--- src/rtl/iq_decimator.sv ---
// iq_decimator: 4-lane I/Q integrate-and-dump decimator; define IQ_DECIMATOR_SAT_EN for saturating output
module iq_decimator #(
    parameter int IN_W = 28,
    parameter int DEC_LOG2 = 4,
    parameter int SHIFT = 14,
    parameter int OUT_W = 24,
    localparam int ACC_W = IN_W + 2 + DEC_LOG2,
    localparam int BW = DEC_LOG2 > 0 ? DEC_LOG2 : 1
) (
    input  logic             clk_i,
    input  logic             rst_ni,
    input  logic             valid_i,
    input  logic [IN_W-1:0]  inphase0_i,
    input  logic [IN_W-1:0]  inphase1_i,
    input  logic [IN_W-1:0]  inphase2_i,
    input  logic [IN_W-1:0]  inphase3_i,
    input  logic [IN_W-1:0]  quadrature0_i,
    input  logic [IN_W-1:0]  quadrature1_i,
    input  logic [IN_W-1:0]  quadrature2_i,
    input  logic [IN_W-1:0]  quadrature3_i,
    output logic [OUT_W-1:0] i_o,
    output logic [OUT_W-1:0] q_o,
    output logic             valid_o,
    output logic             ovf_o,
    output logic [BW-1:0]    beat_cnt_o
);
    localparam logic [BW-1:0] LAST = BW'((1 << DEC_LOG2) - 1);
    localparam logic signed [ACC_W:0] RND = ((ACC_W + 1)'(1) << SHIFT) >> 1;
`ifdef IQ_DECIMATOR_SAT_EN
    localparam logic signed [ACC_W:0] MAX_R = (ACC_W + 1)'((1 << (OUT_W - 1)) - 1);
    localparam logic signed [ACC_W:0] MIN_R = -MAX_R - 1;
`endif

    logic s1_valid_q, s1_valid_d, s2_dump_q, s2_dump_d, valid_q, valid_d, ovf_q, ovf_d;
    logic signed [IN_W+1:0] sum_i_q, sum_i_d, sum_q_q, sum_q_d;
    logic signed [ACC_W-1:0] acc_i_q, acc_i_d, acc_q_q, acc_q_d;
    logic [BW-1:0] beat_cnt_q, beat_cnt_d;
    logic [OUT_W-1:0] out_i_q, out_i_d, out_q_q, out_q_d;
    logic signed [ACC_W:0] r_i, r_q;
    logic [OUT_W:0] n_i, n_q;

    function automatic logic signed [IN_W+1:0] lane_sum(input logic [IN_W-1:0] a, b, c, d);
        return (IN_W + 2)'($signed(a)) + (IN_W + 2)'($signed(b))
             + (IN_W + 2)'($signed(c)) + (IN_W + 2)'($signed(d));
    endfunction

    // MSB of the result flags a clipped value
    function automatic logic [OUT_W:0] narrow(input logic signed [ACC_W:0] r);
`ifdef IQ_DECIMATOR_SAT_EN
        return r > MAX_R ? {1'b1, MAX_R[OUT_W-1:0]}
             : r < MIN_R ? {1'b1, MIN_R[OUT_W-1:0]}
             : {1'b0, r[OUT_W-1:0]};
`else
        return {1'b0, r[OUT_W-1:0]};
`endif
    endfunction

    always_comb begin
        s1_valid_d = valid_i;
        sum_i_d = valid_i ? lane_sum(inphase0_i, inphase1_i, inphase2_i, inphase3_i) : sum_i_q;
        sum_q_d = valid_i ? lane_sum(quadrature0_i, quadrature1_i, quadrature2_i, quadrature3_i) : sum_q_q;
        acc_i_d = !s1_valid_q ? acc_i_q
                : beat_cnt_q == '0 ? ACC_W'(sum_i_q) : acc_i_q + ACC_W'(sum_i_q);
        acc_q_d = !s1_valid_q ? acc_q_q
                : beat_cnt_q == '0 ? ACC_W'(sum_q_q) : acc_q_q + ACC_W'(sum_q_q);
        beat_cnt_d = !s1_valid_q ? beat_cnt_q : beat_cnt_q == LAST ? '0 : beat_cnt_q + 1'b1;
        s2_dump_d = s1_valid_q && beat_cnt_q == LAST;
        r_i = ((ACC_W + 1)'(acc_i_q) + RND) >>> SHIFT;
        r_q = ((ACC_W + 1)'(acc_q_q) + RND) >>> SHIFT;
        n_i = narrow(r_i);
        n_q = narrow(r_q);
        out_i_d = s2_dump_q ? n_i[OUT_W-1:0] : out_i_q;
        out_q_d = s2_dump_q ? n_q[OUT_W-1:0] : out_q_q;
        ovf_d = s2_dump_q ? n_i[OUT_W] | n_q[OUT_W] : ovf_q;
        valid_d = s2_dump_q;
    end

    always_ff @(posedge clk_i) begin
        if (!rst_ni) begin
            s1_valid_q <= 1'b0;
            s2_dump_q <= 1'b0;
            valid_q <= 1'b0;
            ovf_q <= 1'b0;
            sum_i_q <= '0;
            sum_q_q <= '0;
            acc_i_q <= '0;
            acc_q_q <= '0;
            beat_cnt_q <= '0;
            out_i_q <= '0;
            out_q_q <= '0;
        end else begin
            s1_valid_q <= s1_valid_d;
            s2_dump_q <= s2_dump_d;
            valid_q <= valid_d;
            ovf_q <= ovf_d;
            sum_i_q <= sum_i_d;
            sum_q_q <= sum_q_d;
            acc_i_q <= acc_i_d;
            acc_q_q <= acc_q_d;
            beat_cnt_q <= beat_cnt_d;
            out_i_q <= out_i_d;
            out_q_q <= out_q_d;
        end
    end

    assign i_o = out_i_q;
    assign q_o = out_q_q;
    assign valid_o = valid_q;
    assign ovf_o = ovf_q;
    assign beat_cnt_o = beat_cnt_q;
endmodule

--- config.mk ---
export PLATFORM = asap7
export DESIGN_NAME = iq_decimator
export DESIGN_NICKNAME = d
export VERILOG_FILES = /design/src/rtl/iq_decimator.sv
export SDC_FILE = /design/constraint.sdc
export NUM_CORES = 1
export LEC_CHECK = 0
export ABC_AREA = 1
export BUFFER_PORTS_ARGS = -buffer_cell BUFx4_ASAP7_75t_R
export CAP_MARGIN = 10
export CELL_PAD_IN_SITES_DETAIL_PLACEMENT = 0
export CELL_PAD_IN_SITES_GLOBAL_PLACEMENT = 2
export CORE_MARGIN = 1
export CORE_UTILIZATION = 38
export CORNER = BC
export CTS_BUF_LIST = BUFx4_ASAP7_75t_R BUFx8_ASAP7_75t_R
export CTS_CLUSTER_SIZE = 8
export DETAILED_ROUTE_END_ITERATION = 8
export GPL_ROUTABILITY_DRIVEN = 0
export PLACE_DENSITY = 0.94
export SYNTH_ARGS = -nofsm -noshare
export SYNTH_HDL_FRONTEND = slang
export SYNTH_SLANG_ARGS = --single-unit
--- constraint.sdc ---
# times in ps, capacitances in fF
create_clock -name clk_i -period 440 [get_ports clk_i]
set_input_delay 66 -clock clk_i [delete_from_list [all_inputs] [get_ports clk_i]]
set_output_delay 66 -clock clk_i [all_outputs]
set_load 10 [all_outputs]
==> results of run 1 <==
[placed cells by master (no fill, tap or decap), types with 112 or more instances in the layout]
| cell type | count |
|---|---|
| NAND2x1_ASAP7_75t_R | 123 |
| FAx1_ASAP7_75t_R | 112 |
| NOR2x1_ASAP7_75t_R | 181 |
| XOR2x2_ASAP7_75t_R | 143 |
| AOI21x1_ASAP7_75t_R | 171 |
| AO21x1_ASAP7_75t_R | 315 |
| BUFx4_ASAP7_75t_R | 279 |
| INVx1_ASAP7_75t_R | 379 |
| AND2x2_ASAP7_75t_R | 172 |
| DFFHQNx1_ASAP7_75t_R | 176 |
| OA21x2_ASAP7_75t_R | 124 |
[stage by stage]
| stage | area (um^2) | setup WS, ps | util [%] |
|---|---|---|---|
| CTS | 300 | 90.0 | 43.5 |
| floorplan | 264 | 77.5 | - |
| global route | 300 | 75.5 | 43.5 |
| detailed placement | 294 | 34.9 | 42.7 |
| finish | 300 | 87.1 | 43.5 |
| global placement | 294 | 40.8 | 42.7 |
[cells by family after synthesis]
| kind of cell | count (synthesis) |
|---|---|
| other cells | 1 |
| simple gates | 578 |
| fa+ha+maj | 127 |
| buf+inv | 466 |
| compound gates | 768 |
| xor+xnor | 188 |
| flops | 177 |
[flip-flops by register name, summed over array words and instances (netlist names)]
name / flops
beat_cnt_o: 4
acc_i_q: 34
sum_i_q: 30
s1_valid_q: 1
acc_q_q: 34
s2_dump_q: 1
valid_o: 1
q_o: 21
i_o: 21
sum_q_q: 30
[cell type report]
| type | count | area [um^2] |
|---|---|---|
| Inverter | 383 | 16.8 |
| Timing Repair Buffer | 289 | 29.4 |
| Tie cell | 1 | 0.0437 |
| Fill cell | 3609 | 389 |
| Clock inverter | 12 | 2.00 |
| Tap cell | 243 | 7.09 |
| Clock buffer | 20 | 3.50 |
| Multi-Input combinational cell | 1661 | 189 |
| Sequential cell | 177 | 51.6 |
[report_power, final]
group / internal (mW) / leakage [nW] / total [mW] / switching (mW)
clock: 0.225 / 3.96 / 0.482 / 0.257
sequential: 0.713 / 28.7 / 0.819 / 0.106
combinational: 1.03 / 165 / 2.02 / 0.990
total: 1.97 / 197 / 3.32 / 1.35
[critical path: stages]
cell and delay, ps:
BUFx4_ASAP7_75t_R 17, FAx1_ASAP7_75t_R 43, FAx1_ASAP7_75t_R 57, NAND2x1_ASAP7_75t_R 27
FAx1_ASAP7_75t_R 21, INVx1_ASAP7_75t_R 13, NOR2x1_ASAP7_75t_R 10, OA21x2_ASAP7_75t_R 22
NAND2x1_ASAP7_75t_R 11, AO21x1_ASAP7_75t_R 17, INVx1_ASAP7_75t_R 6, AO21x1_ASAP7_75t_R 19
AOI21x1_ASAP7_75t_R 19, OAI21x1_ASAP7_75t_R 10, XNOR2x2_ASAP7_75t_R 20, AOI21x1_ASAP7_75t_R 8
[routing by layer]
layer	vias up	GRT usage, %	wire length [um]
M1	7668	-	-
M2	10400	19.5	2240
M3	752	17.0	2650
M4	228	1.87	332
M5	0	2.02	239
M6	0	0	0
M7	-	0	0
[worst max-delay path by stage]
| stage | to | slack, ps | cells past startpoint |
|---|---|---|---|
| after global routing | sum_q_q[27] | 75 | 16 |
| after CTS | sum_q_q[23] | 90 | 16 |
| final | sum_q_q[27] | 87 | 16 |
| after global placement | sum_i_q[27] | 41 | 14 |
| after floorplan | sum_q_q[25] | 77 | 14 |
| after detailed placement | sum_q_q[23] | 35 | 16 |
==> implementation parameters, run 1 <==
Parameter                              Value

Global routing
  Overall track demand over capacity in global routing ... 8.32%
  Pin count of the biggest net entering global routing ... around 110
  Wire length of the first global-routing pass ... between 8000 and 9000 um
  Global route total overflow ... 0
  Via count of the first global-routing pass ... 19100

Power and ir drop
  Power Total ... 3.32 mW
  Largest voltage drop on the vdd net ... between 0.003 and 0.004 V
  Power per standard cell area ... 11100 mW/mm^2
  LEAKAGE ... 197 nW

Layout
  Area growth from synthesis to layout ... 13.5%
  Ant. Diodes ... 0
  Post-route insts no fill ... about 2800
  Post-layout net count ... 2869
  Share of layout cells above drive strength 1 ... 33.9%

Routing
  DRC errors left ... 0
  Initial DRC count ... 240
  Routed length per placed instance ... 1.96 um
  Detail Route Antenna Nets ... 0
  Vias/cell ... 6.84
  Routed vias ... 19100
  Final wirelength ... 5460 um
  First-pass iteration count of the detailed router ... 4

Worst setup path
  Depth of the worst register-to-register path ... 13
  Start point of the critical path ... quadrature0_i[1]
  Largest fanout on the critical path ... 4
  Data arrival, critical path ... 390 ps
  Startpoint type of the worst setup path ... primary input
  RR Endpoint ... acc_q_q[32]
  Worst Setup Path Type ... in2reg
  Element type at the critical path end ... flop
  Reg-to-reg startpoint ... sum_q_q[0]
  Worst endpoint required time ... 477 ps
  Slack of the worst reg-to-reg path ... 160 ps

Hold path
  Source of the worst hold timing path ... q_o[16]
  Number of stages on the worst hold path ... 1
  Destination of the worst hold path ... q_o[16]
  Worst Hold Class ... reg2reg

Clocking
  Clock tree from TritonCTS ... done
  Number of resized instances in the post-cts repair step ... 0
  Clock tree sinks ... approximately 180
  CTS Root Buffer Type ... BUFx8_ASAP7_75t_R
  Clock Pin Slew Worst Setup and Hold Paths ... 16 ps
  Worst-Skew Late Latency ... 52 ps
  Cts hold-fix bufs ... 0
  Number of buffers on the longest clock path ... 2
  Number of buffers inserted by post-CTS setup repair ... 0
  H-tree Lvls ... 4
  Num CTS Buffers ... 17

Synthesis
  Xor/xnor cell area share of the yosys netlist ... a little under an eighth
  Leading register cell type out of synthesis ... DFFHQNx1_ASAP7_75t_R
  Synthesis-stage register bit count ... 177
  Area share of the leading cell type in the synthesized netlist ... roughly 20%
  Complex-gate fraction of the synthesized area ... between 30% and 40%
  Cell types with the largest area share after synthesis ... DFFHQNx1_ASAP7_75t_R, AO21x1_ASAP7_75t_R, XOR2x2_ASAP7_75t_R, FAx1_ASAP7_75t_R, AOI21x1_ASAP7_75t_R
  Yosys warns ... 1
  Mapped Avg Cell Area ... between 0.1 and 0.15 um^2
  Most frequent cells after synthesis ... INVx1_ASAP7_75t_R, AO21x1_ASAP7_75t_R, NOR2x1_ASAP7_75t_R, DFFHQNx1_ASAP7_75t_R, AND2x2_ASAP7_75t_R
  Synthesized instance count ... 2305
  Most frequently used cell type in the post-synthesis netlist ... INVx1_ASAP7_75t_R
  Area share of and/or/nand/nor cells after synthesis ... 20.2%
  Synthesized net count ... 2644
  Share of synthesized area occupied by flip-flops and latches ... 19.5%
  Unique cell type count in the Yosys netlist ... 44
  Cell area after technology mapping ... 264 um^2
  Post-synthesis share of cell area spent on full adders, half adders and majority gates ... 9.40%
  Dominant combinational cell family by area after synthesis ... compound AO/OA/AOI/OAI gates
  Share of synthesized flip-flops with an asynchronous set or reset ... 0%
  Cell accounting for the most synthesized area ... DFFHQNx1_ASAP7_75t_R

Outcome
  Result of the run ... finished, final reports clean

Floorplan
  Placeable core area ... 689 um^2
  Io pins ... around 280
  Standard-cell rows ... 97
  Starting utilization of the core area ... a little under two fifths
  Width of the die ... 28.4 um
  Overall die area ... a little over 800 um^2
  Overall die height ... 28.4 um

STA
  Fraction of the cycle the final worst path needs ... roughly four fifths
  Slew @ Worst Pin ... 198 ps
  Worst relative slew slack ... 38.1%
  Hold Vio Cnt, Final ... 0
  Upper clock frequency limit ... 2830 MHz
  Sum of negative setup slack ... 0 ps
  Max Slew Vio Count ... 0
  Final setup skew ... 4.17 ps
  Setup repair after global routing missed its margin ... false
  Number of failing setup endpoints in the final timing report ... 0
  Post-layout minimum cycle time ... 353 ps
  Final worst hold slack ... roughly 35 ps

Placement
  I/O Buffers ... 279
  HPWL Detailed ... 4460 um
  Dpl cells ... between 2000 and 3000

Flow run
  Max-cap check violation count ... 0
(Power assumes the default switching activity.)
==> inputs of run 2 (changes only) <==
==> config.mk (replaced) <==
export PLATFORM = asap7
export DESIGN_NAME = iq_decimator
export DESIGN_NICKNAME = d
export VERILOG_FILES = /design/src/rtl/iq_decimator.sv
export SDC_FILE = /design/constraint.sdc
export NUM_CORES = 1
export LEC_CHECK = 0
export ABC_AREA = 0
export BUFFER_PORTS_ARGS = -buffer_cell BUFx4_ASAP7_75t_R
export CAP_MARGIN = 10
export CELL_PAD_IN_SITES_DETAIL_PLACEMENT = 0
export CELL_PAD_IN_SITES_GLOBAL_PLACEMENT = 2
export CORE_MARGIN = 1
export CORE_UTILIZATION = 39
export CORNER = BC
export CTS_BUF_LIST = BUFx4_ASAP7_75t_R BUFx8_ASAP7_75t_R
export CTS_CLUSTER_SIZE = 8
export DETAILED_ROUTE_END_ITERATION = 8
export GPL_ROUTABILITY_DRIVEN = 0
export PLACE_DENSITY = 0.95
export SYNTH_ARGS = -nofsm -noshare
export SYNTH_HDL_FRONTEND = slang
export SYNTH_SLANG_ARGS = --single-unit
==> constraint.sdc (replaced) <==
# times in ps, capacitances in fF
create_clock -name clk_i -period 345 [get_ports clk_i]
set_input_delay 51.75 -clock clk_i [delete_from_list [all_inputs] [get_ports clk_i]]
set_output_delay 51.75 -clock clk_i [all_outputs]
set_load 10 [all_outputs]
==> implementation parameters, run 2 <==
Parameter                              Value

Synthesis
  Most frequent cells after synthesis ... INVx1_ASAP7_75t_R, NAND2x1_ASAP7_75t_R, DFFHQNx1_ASAP7_75t_R, OA21x2_ASAP7_75t_R, BUFx2_ASAP7_75t_R (was INVx1_ASAP7_75t_R, AO21x1_ASAP7_75t_R, NOR2x1_ASAP7_75t_R, DFFHQNx1_ASAP7_75t_R, AND2x2_ASAP7_75t_R)
  Unique cell type count in the Yosys netlist ... 44 (unchanged)
  Share of synthesized area occupied by flip-flops and latches ... 18.2% (was 19.5%)
  Synthesized net count ... 2753 (was 2644)
  Most frequently used cell type in the post-synthesis netlist ... INVx1_ASAP7_75t_R (unchanged)
  Leading register cell type out of synthesis ... DFFHQNx1_ASAP7_75t_R (unchanged)
  Yosys warns ... 1 (unchanged)
  Mapped Avg Cell Area ... 0.117 um^2 (was 0.115 um^2)
  Area share of the leading cell type in the synthesized netlist ... 18.2% (was 19.5%)
  Cell area after technology mapping ... 283 um^2 (was 264 um^2)
  Share of synthesized flip-flops with an asynchronous set or reset ... 0% (unchanged)
  Synthesized instance count ... 2414 (was 2305)
  Cell types with the largest area share after synthesis ... DFFHQNx1_ASAP7_75t_R, FAx1_ASAP7_75t_R, XOR2x2_ASAP7_75t_R, OA21x2_ASAP7_75t_R, NAND2x1_ASAP7_75t_R (was DFFHQNx1_ASAP7_75t_R, AO21x1_ASAP7_75t_R, XOR2x2_ASAP7_75t_R, FAx1_ASAP7_75t_R, AOI21x1_ASAP7_75t_R)
  Cell accounting for the most synthesized area ... DFFHQNx1_ASAP7_75t_R (unchanged)
  Synthesis-stage register bit count ... 177 (unchanged)

Layout
  Regs by FF count ... acc_i_q: 34 flops, acc_q_q: 34 flops (unchanged)
  Post-Layout Inst Area ... 331 um^2 (was 300 um^2)
  End-of-flow core utilization ... 46.1% (was 43.5%)
  Top library cells by usage in the layout, fill and taps aside ... INVx1_ASAP7_75t_R, BUFx4_ASAP7_75t_R, BUFx3_ASAP7_75t_R, NAND2x1_ASAP7_75t_R, DFFHQNx1_ASAP7_75t_R (was INVx1_ASAP7_75t_R, AO21x1_ASAP7_75t_R, BUFx4_ASAP7_75t_R, NOR2x1_ASAP7_75t_R, DFFHQNx1_ASAP7_75t_R)
  Fill cell total of the finished layout ... 3606 (was 3609)
  Area growth from synthesis to layout ... 17.1% (was 13.5%)
  Commonest non-fill, non-tap cell in the layout ... INVx1_ASAP7_75t_R (unchanged)
  Post-layout net count ... 3101 (was 2869)
  Share of layout cells above drive strength 1 ... 48.7% (was 33.9%)
  Ant. Diodes ... 0 (unchanged)

Floorplan
  Starting utilization of the core area ... 39.4% (was 38.3%)
  Overall die height ... 28.9 um (was 28.4 um)
  Standard-cell rows ... 99 (was 97)
  Placeable core area ... 719 um^2 (was 689 um^2)
  Width of the die ... 28.9 um (was 28.4 um)
  Overall die area ... 837 um^2 (was 804 um^2)
  Io pins ... 281 (unchanged)

Routing
  First-pass iteration count of the detailed router ... 4 (unchanged)
  Vias/cell ... 7.45 (was 6.84)
  Final wirelength ... 6630 um (was 5460 um)
  Wire length on M3 ... 3140 um (was 2650 um)
  Routed vias ... 22500 (was 19100)
  M4 wire length ... 601 um (was 332 um)
  Detail Route Antenna Nets ... 0 (unchanged)
  Sum of routed wire segments on M2 ... 2710 um (was 2240 um)
  Routed length per placed instance ... 2.19 um (was 1.96 um)
  Initial DRC count ... 454 (was 240)
  DRC errors left ... 0 (unchanged)

Placement
  Area of placed instances ... 325 um^2 (was 294 um^2)
  HPWL Detailed ... 5410 um (was 4460 um)
  Post-placement setup slack ... -82.3 ps (was 34.9 ps)
  I/O Buffers ... 279 (unchanged)

Worst setup path
  Critical path endpoint ... sum_q_q[21] (was sum_q_q[27])
  Worst Setup Path Type ... in2reg (unchanged)
  Reg-to-reg startpoint ... acc_q_q[1] (was sum_q_q[0])
  Start point of the critical path ... quadrature0_i[1] (unchanged)
  RR Endpoint ... acc_q_q[32] (unchanged)
  Element type at the critical path end ... flop (unchanged)
  Largest fanout on the critical path ... 3 (was 4)
  Data arrival, critical path ... 394 ps (was 390 ps)
  Startpoint type of the worst setup path ... primary input (unchanged)
  Slack of the worst reg-to-reg path ... 11 ps (was 160 ps)
  Depth of the worst register-to-register path ... 12 (was 13)
  Worst endpoint required time ... 386 ps (was 477 ps)

Power and ir drop
  Power per standard cell area ... 13400 mW/mm^2 (was 11100 mW/mm^2)
  Largest voltage drop on the vdd net ... 0.00377 V (was 0.00333 V)
  LEAKAGE ... 240 nW (was 197 nW)

STA
  Post-layout minimum cycle time ... 353 ps
  Setup repair after global routing missed its margin ... true (was false)
  Final setup skew ... 5.25 ps (was 4.17 ps)
  Fraction of the cycle the final worst path needs ... 102%
  Upper clock frequency limit ... 2830 MHz
  Number of failing setup endpoints in the final timing report ... 2 (was 0)
  Final worst hold slack ... 36.0 ps (was 35.0 ps)
  Worst relative slew slack ... 55.0% (was 38.1%)
  Slew @ Worst Pin ... 144 ps (was 198 ps)
  Final worst slack ... -7.75 ps (was 87.1 ps)
  Hold Vio Cnt, Final ... 0 (unchanged)
  Max Slew Vio Count ... 0 (unchanged)

Global routing
  Wire length of the first global-routing pass ... 10500 um (was 8950 um)
  Pin count of the biggest net entering global routing ... 109 (was 106)
  Via count of the first global-routing pass ... 21100 (was 19100)
  Overall track demand over capacity in global routing ... 9.49% (was 8.32%)
  Global route total overflow ... 0 (unchanged)

Clocking
  Cts hold-fix bufs ... 0 (unchanged)
  Number of buffers on the longest clock path ... 2 (unchanged)
  Clock tree sinks ... 177 (unchanged)
  Clock tree from TritonCTS ... done (unchanged)
  H-tree Lvls ... 4 (unchanged)
  CTS Root Buffer Type ... BUFx8_ASAP7_75t_R (unchanged)
  Worst-Skew Late Latency ... 53 ps (was 52 ps)
  Num CTS Buffers ... 17 (unchanged)
  Clock Pin Slew Worst Setup and Hold Paths ... 16 ps (about the same)

Flow run
  Max-cap check violation count ... 0 (unchanged)

Outcome
  Violated checks ... negative setup slack
  Result of the run ... finished, violations left (was finished, final reports clean)

Hold path
  Worst Hold Class ... in2reg (was reg2reg)
[run 2: worst min-delay path by stage]
stage          slack (ps)  cells after the start     endpoint     startpoint
2_1_floorplan          43                      2    s2_dump_q  beat_cnt_o[3]
3_3_place_gp           43                      2      i_o[14]        i_o[14]
3_5_place_dp           44                      2       i_o[8]         i_o[8]
4_1_cts                35                      2  sum_i_q[13]        valid_i
5_1_grt                35                      2  sum_i_q[13]        valid_i
6_report               36                      2  sum_i_q[13]        valid_i
[run 2: through the flow]
| step | power, mW | TNS (ps) | instances |
|---|---|---|---|
| 2_1_floorplan | 3.22 | -877 | 2414 |
| 3_3_place_gp | 3.80 | -1650 | 2981 |
| 3_5_place_dp | 3.84 | -1774 | 2981 |
| 4_1_cts | 4.43 | -19.5 | 3017 |
| 5_1_grt | 4.58 | -72.0 | 3023 |
| 6_report | 4.43 | -8.73 | 3023 |
[run 2: cell type report]
cell class                 count  area [um^2]  area share, %
clock buffer                  19         3.25          0.981
tie                            1       0.0437         0.0132
multi-input combinational   1762          206           62.1
timing repair buffer         490         48.0           14.5
tap                          248         7.23           2.18
clock inverter                13         1.71          0.515
sequential                   177         51.6           15.6
inverter                     313         13.7           4.14
[run 2: timing repair]
action	in CTS	in global routing
setup endpoints to repair	7	15
setup buffers	4	6
pin swaps	15	14
resized for setup	8	1
[run 2: worst max-delay path, cell delays in order]
cell	delay [ps]
BUFx6f_ASAP7_75t_R	10
FAx1_ASAP7_75t_R	39
FAx1_ASAP7_75t_R	40
BUFx3_ASAP7_75t_R	20
NAND2x2_ASAP7_75t_R	7
FAx1_ASAP7_75t_R	21
INVx1_ASAP7_75t_R	11
MAJx2_ASAP7_75t_R	20
AO21x1_ASAP7_75t_R	19
AO211x2_ASAP7_75t_R	20
AO221x1_ASAP7_75t_R	24
OA221x2_ASAP7_75t_R	24
OA31x2_ASAP7_75t_R	20
OA21x2_ASAP7_75t_R	19
BUFx3_ASAP7_75t_R	14
OA211x2_ASAP7_75t_R	22
AOI211x1_ASAP7_75t_R	10
[run 2: metal layers]
metal / track usage [%] / vias up / part of all wire (%)
M2: 23.0 / 12500 / 41
M1: - / 8711 / -
M3: 18.6 / 1196 / 47
M4: 2.71 / 147 / 9.1
M5: 1.93 / 2 / 2.6
M7: 0 / - / 0
M6: 0 / 0 / 0.015
[run 2: logic make-up after synthesis]
group	Yosys count	synth area share, %
AND/OR/NAND/NOR	717	23.1
AO/OA/AOI/OAI	643	26.1
buffers and inverters	474	9.07
adder cells (fa/ha/maj)	217	12.9
XOR/XNOR	185	10.5
flip-flops	177	18.2
other	1	0.0155
[run 2: report_power, final]
part	leakage, nW	internal (mW)	total [mW]	switching, mW
registers	28.9	0.917	1.09	0.168
logic	207	1.58	2.74	1.16
clock network	3.82	0.271	0.604	0.333
==> inputs of run 3 (changes only) <==
--- a/config.mk
+++ b/config.mk
@@ -11,13 +11,13 @@
 export CELL_PAD_IN_SITES_DETAIL_PLACEMENT = 0
 export CELL_PAD_IN_SITES_GLOBAL_PLACEMENT = 2
 export CORE_MARGIN = 1
-export CORE_UTILIZATION = 39
+export CORE_UTILIZATION = 35
 export CORNER = BC
-export CTS_BUF_LIST = BUFx4_ASAP7_75t_R BUFx8_ASAP7_75t_R
+export CTS_BUF_LIST = BUFx16f_ASAP7_75t_R
 export CTS_CLUSTER_SIZE = 8
 export DETAILED_ROUTE_END_ITERATION = 8
 export GPL_ROUTABILITY_DRIVEN = 0
-export PLACE_DENSITY = 0.95
+export PLACE_DENSITY = 0.88
 export SYNTH_ARGS = -nofsm -noshare
 export SYNTH_HDL_FRONTEND = slang
 export SYNTH_SLANG_ARGS = --single-unit
==> implementation parameters, run 3 (same netlist as run 2, synthesis figures left out) <==
Parameter                              Value

Clocking
  Clock tree from TritonCTS ... done (unchanged)
  Cts hold-fix bufs ... 0 (unchanged)
  H-tree Lvls ... 4 (unchanged)
  Worst-Skew Late Latency ... 55 ps (was 53 ps)
  CTS Root Buffer Type ... BUFx16f_ASAP7_75t_R (was BUFx8_ASAP7_75t_R)
  Num CTS Buffers ... 17 (unchanged)
  Number of buffers on the longest clock path ... 2 (unchanged)
  Clock tree sinks ... 177 (unchanged)
  Clock Pin Slew Worst Setup and Hold Paths ... 13 ps (was 16 ps)

Power and ir drop
  LEAKAGE ... 244 nW (was 240 nW)
  Largest voltage drop on the vdd net ... 0.00475 V (was 0.00377 V)
  Power per standard cell area ... 14100 mW/mm^2 (was 13400 mW/mm^2)

Routing
  Routed vias ... 22300 (was 22500)
  DRC errors left ... 0 (unchanged)
  Topmost layer with routed signal wires ... M5 (was M6)
  Routed length per placed instance ... 2.21 um (was 2.19 um)
  Detail Route Antenna Nets ... 0 (unchanged)
  Sum of routed wire segments on M2 ... 2840 um (was 2710 um)
  Initial DRC count ... 474 (was 454)
  Vias/cell ... 7.29 (was 7.45)
  M4 wire length ... 619 um (was 601 um)
  Final wirelength ... 6750 um (was 6630 um)
  Wire length on M3 ... 3130 um (was 3140 um)
  First-pass iteration count of the detailed router ... 5 (was 4)

Worst setup path
  Element type at the critical path end ... flop (unchanged)
  Worst endpoint required time ... 386 ps (about the same)
  Largest fanout on the critical path ... 3 (unchanged)
  Depth of the worst register-to-register path ... 12 (unchanged)
  Startpoint type of the worst setup path ... primary input (unchanged)
  Reg-to-reg startpoint ... acc_q_q[1] (unchanged)
  Data arrival, critical path ... 387 ps (was 394 ps)
  RR Endpoint ... acc_q_q[32] (unchanged)
  Start point of the critical path ... quadrature2_i[1] (was quadrature0_i[1])
  Critical path endpoint ... sum_q_q[17] (was sum_q_q[21])
  Slack of the worst reg-to-reg path ... 10 ps (was 11 ps)
  Worst Setup Path Type ... in2reg (unchanged)

STA
  Setup repair after global routing missed its margin ... true (unchanged)
  Worst relative slew slack ... 56.0% (was 55.0%)
  Upper clock frequency limit ... 2890 MHz (was 2830 MHz)
  Final setup skew ... 9.51 ps (was 5.25 ps)
  Number of failing setup endpoints in the final timing report ... 3 (was 2)
  Sum of negative setup slack ... -2.71 ps (was -8.73 ps)
  Post-layout minimum cycle time ... 346 ps (was 353 ps)
  Max Slew Vio Count ... 0 (unchanged)
  Hold Vio Cnt, Final ... 0 (unchanged)
  Fraction of the cycle the final worst path needs ... 100% (was 102%)
  Slew @ Worst Pin ... 141 ps (was 144 ps)
  Final worst slack ... -0.995 ps (was -7.75 ps)

Layout
  Top library cells by usage in the layout, fill and taps aside ... INVx1_ASAP7_75t_R, BUFx4_ASAP7_75t_R, BUFx3_ASAP7_75t_R, NAND2x1_ASAP7_75t_R, DFFHQNx1_ASAP7_75t_R (unchanged)
  Share of layout cells above drive strength 1 ... 49.0% (was 48.7%)
  Commonest non-fill, non-tap cell in the layout ... INVx1_ASAP7_75t_R (unchanged)
  Post-layout net count ... 3117 (was 3101)
  Area growth from synthesis to layout ... 18.8% (was 17.1%)
  Post-Layout Inst Area ... 336 um^2 (was 331 um^2)
  Ant. Diodes ... 0 (unchanged)
  Regs by FF count ... acc_i_q: 34 flops, acc_q_q: 34 flops (unchanged)
  Register cell area after layout ... 51.6 um^2 (unchanged)
  Multi-input combinational cell area ... 206 um^2 (about the same)
  Fill cell total of the finished layout ... 4061 (was 3606)

Outcome
  Result of the run ... finished, violations left (unchanged)
  Violated checks ... negative setup slack (unchanged)

Floorplan
  Io pins ... 281 (unchanged)
  Overall die area ... 926 um^2 (was 837 um^2)
  Starting utilization of the core area ... 35.1% (was 39.4%)
  Width of the die ... 30.4 um (was 28.9 um)
  Overall die height ... 30.4 um (was 28.9 um)
  Placeable core area ... 805 um^2 (was 719 um^2)
  Standard-cell rows ... 105 (was 99)

Placement
  I/O Buffers ... 279 (unchanged)
  Post-placement setup slack ... -81.0 ps (was -82.3 ps)
  HPWL Detailed ... 5510 um (was 5410 um)
  Area of placed instances ... 327 um^2 (was 325 um^2)

Global routing
  Wire length of the first global-routing pass ... 10600 um (was 10500 um)
  Via count of the first global-routing pass ... 21200 (was 21100)
  Pin count of the biggest net entering global routing ... 109 (unchanged)
  Overall track demand over capacity in global routing ... 8.72% (was 9.49%)
  Global route total overflow ... 0 (unchanged)

Flow run
  Max-cap check violation count ... 0 (unchanged)

Hold path
  Worst Hold Class ... in2reg (unchanged)
==> run 3: changes by cell type in the layout (fill, tap and decap cells not counted), moves of 2 or more <==
cell / previous run / this run
BUFx16f_ASAP7_75t_R: 0 / 17
BUFx3_ASAP7_75t_R: 202 / 220
BUFx4_ASAP7_75t_R: 277 / 273
BUFx6f_ASAP7_75t_R: 10 / 12
BUFx8_ASAP7_75t_R: 18 / 0
CKINVDCx6p67_ASAP7_75t_R: 1 / 3
INVx3_ASAP7_75t_R: 3 / 1
INVx6_ASAP7_75t_R: 6 / 3
INVx8_ASAP7_75t_R: 0 / 2
==> run 3: worst max-delay path, stage by stage <==
cell and delay (ps):
BUFx6f_ASAP7_75t_R 10, FAx1_ASAP7_75t_R 37, FAx1_ASAP7_75t_R 40, BUFx3_ASAP7_75t_R 20, NAND2x2_ASAP7_75t_R 7, FAx1_ASAP7_75t_R 19, INVx1_ASAP7_75t_R 11, MAJx2_ASAP7_75t_R 20
AO21x2_ASAP7_75t_R 21, AO211x2_ASAP7_75t_R 20, AO221x1_ASAP7_75t_R 24, OA221x2_ASAP7_75t_R 24, OA31x2_ASAP7_75t_R 20, OA21x2_ASAP7_75t_R 20, XNOR2x2_ASAP7_75t_R 21, OA211x2_ASAP7_75t_R 18
==> run 3: final cells by class <==
type / instances / share of cell area, %
multi-input cells: 1762 / 61.2
well taps: 263 / 2.28
tie cells: 1 / 0.0130
clock inverters: 15 / 0.876
clock buffers: 17 / 1.62
repair buffers: 506 / 14.6
inverters: 313 / 4.09
flip-flops and latches: 177 / 15.4
==> run 3: timing repair <==
action / CTS / global route
gates cloned: 0 / 0
setup buffers: 2 / 8
setup endpoints to repair: 7 / 16
gates resized for setup: 5 / 8
pin swaps: 12 / 22
endpoints found under the hold margin: 0 / 0
==> run 3: worst min path at each step <==
| stage | startpoint | to | depth (start not counted) |
|---|---|---|---|
| finish | inphase3_i[27] | sum_i_q[29] | 4 |
| global route | inphase3_i[27] | sum_i_q[29] | 4 |
| CTS | inphase3_i[27] | sum_i_q[29] | 4 |
| detailed placement | i_o[17] | i_o[17] | 2 |
| global placement | i_o[14] | i_o[14] | 2 |
| floorplan | beat_cnt_o[3] | s2_dump_q | 2 |
==> run 3: routing by layer <==
metal / vias to the layer above / global-route usage, %
M1: 8743 / -
M2: 12300 / 21.1
M3: 1094 / 16.9
M4: 155 / 2.84
M5: 0 / 1.57
M6: 0 / 0
M7: - / 0
==> run 3: metrics by stage <==
| stage | hold slack [ps] | utilization, % | total power, mW | std cells |
|---|---|---|---|---|
| 3_5_place_dp | 43.5 | 40.6 | 3.86 | 3013 |
| 2_1_floorplan | 42.5 | - | 3.22 | 2414 |
| 5_1_grt | 38.0 | 41.8 | 4.91 | 3054 |
| 3_3_place_gp | 43.3 | 40.6 | 3.84 | 3013 |
| 6_report | 40.2 | 41.8 | 4.75 | 3054 |
| 4_1_cts | 37.6 | 41.6 | 4.75 | 3046 |
==> run 3: report_power, final <==
part,internal (mW),switching [mW],total (mW)
sequential,0.920,0.169,1.09
clock,0.491,0.403,0.894
combinational,1.59,1.17,2.76
total,3.00,1.74,4.75
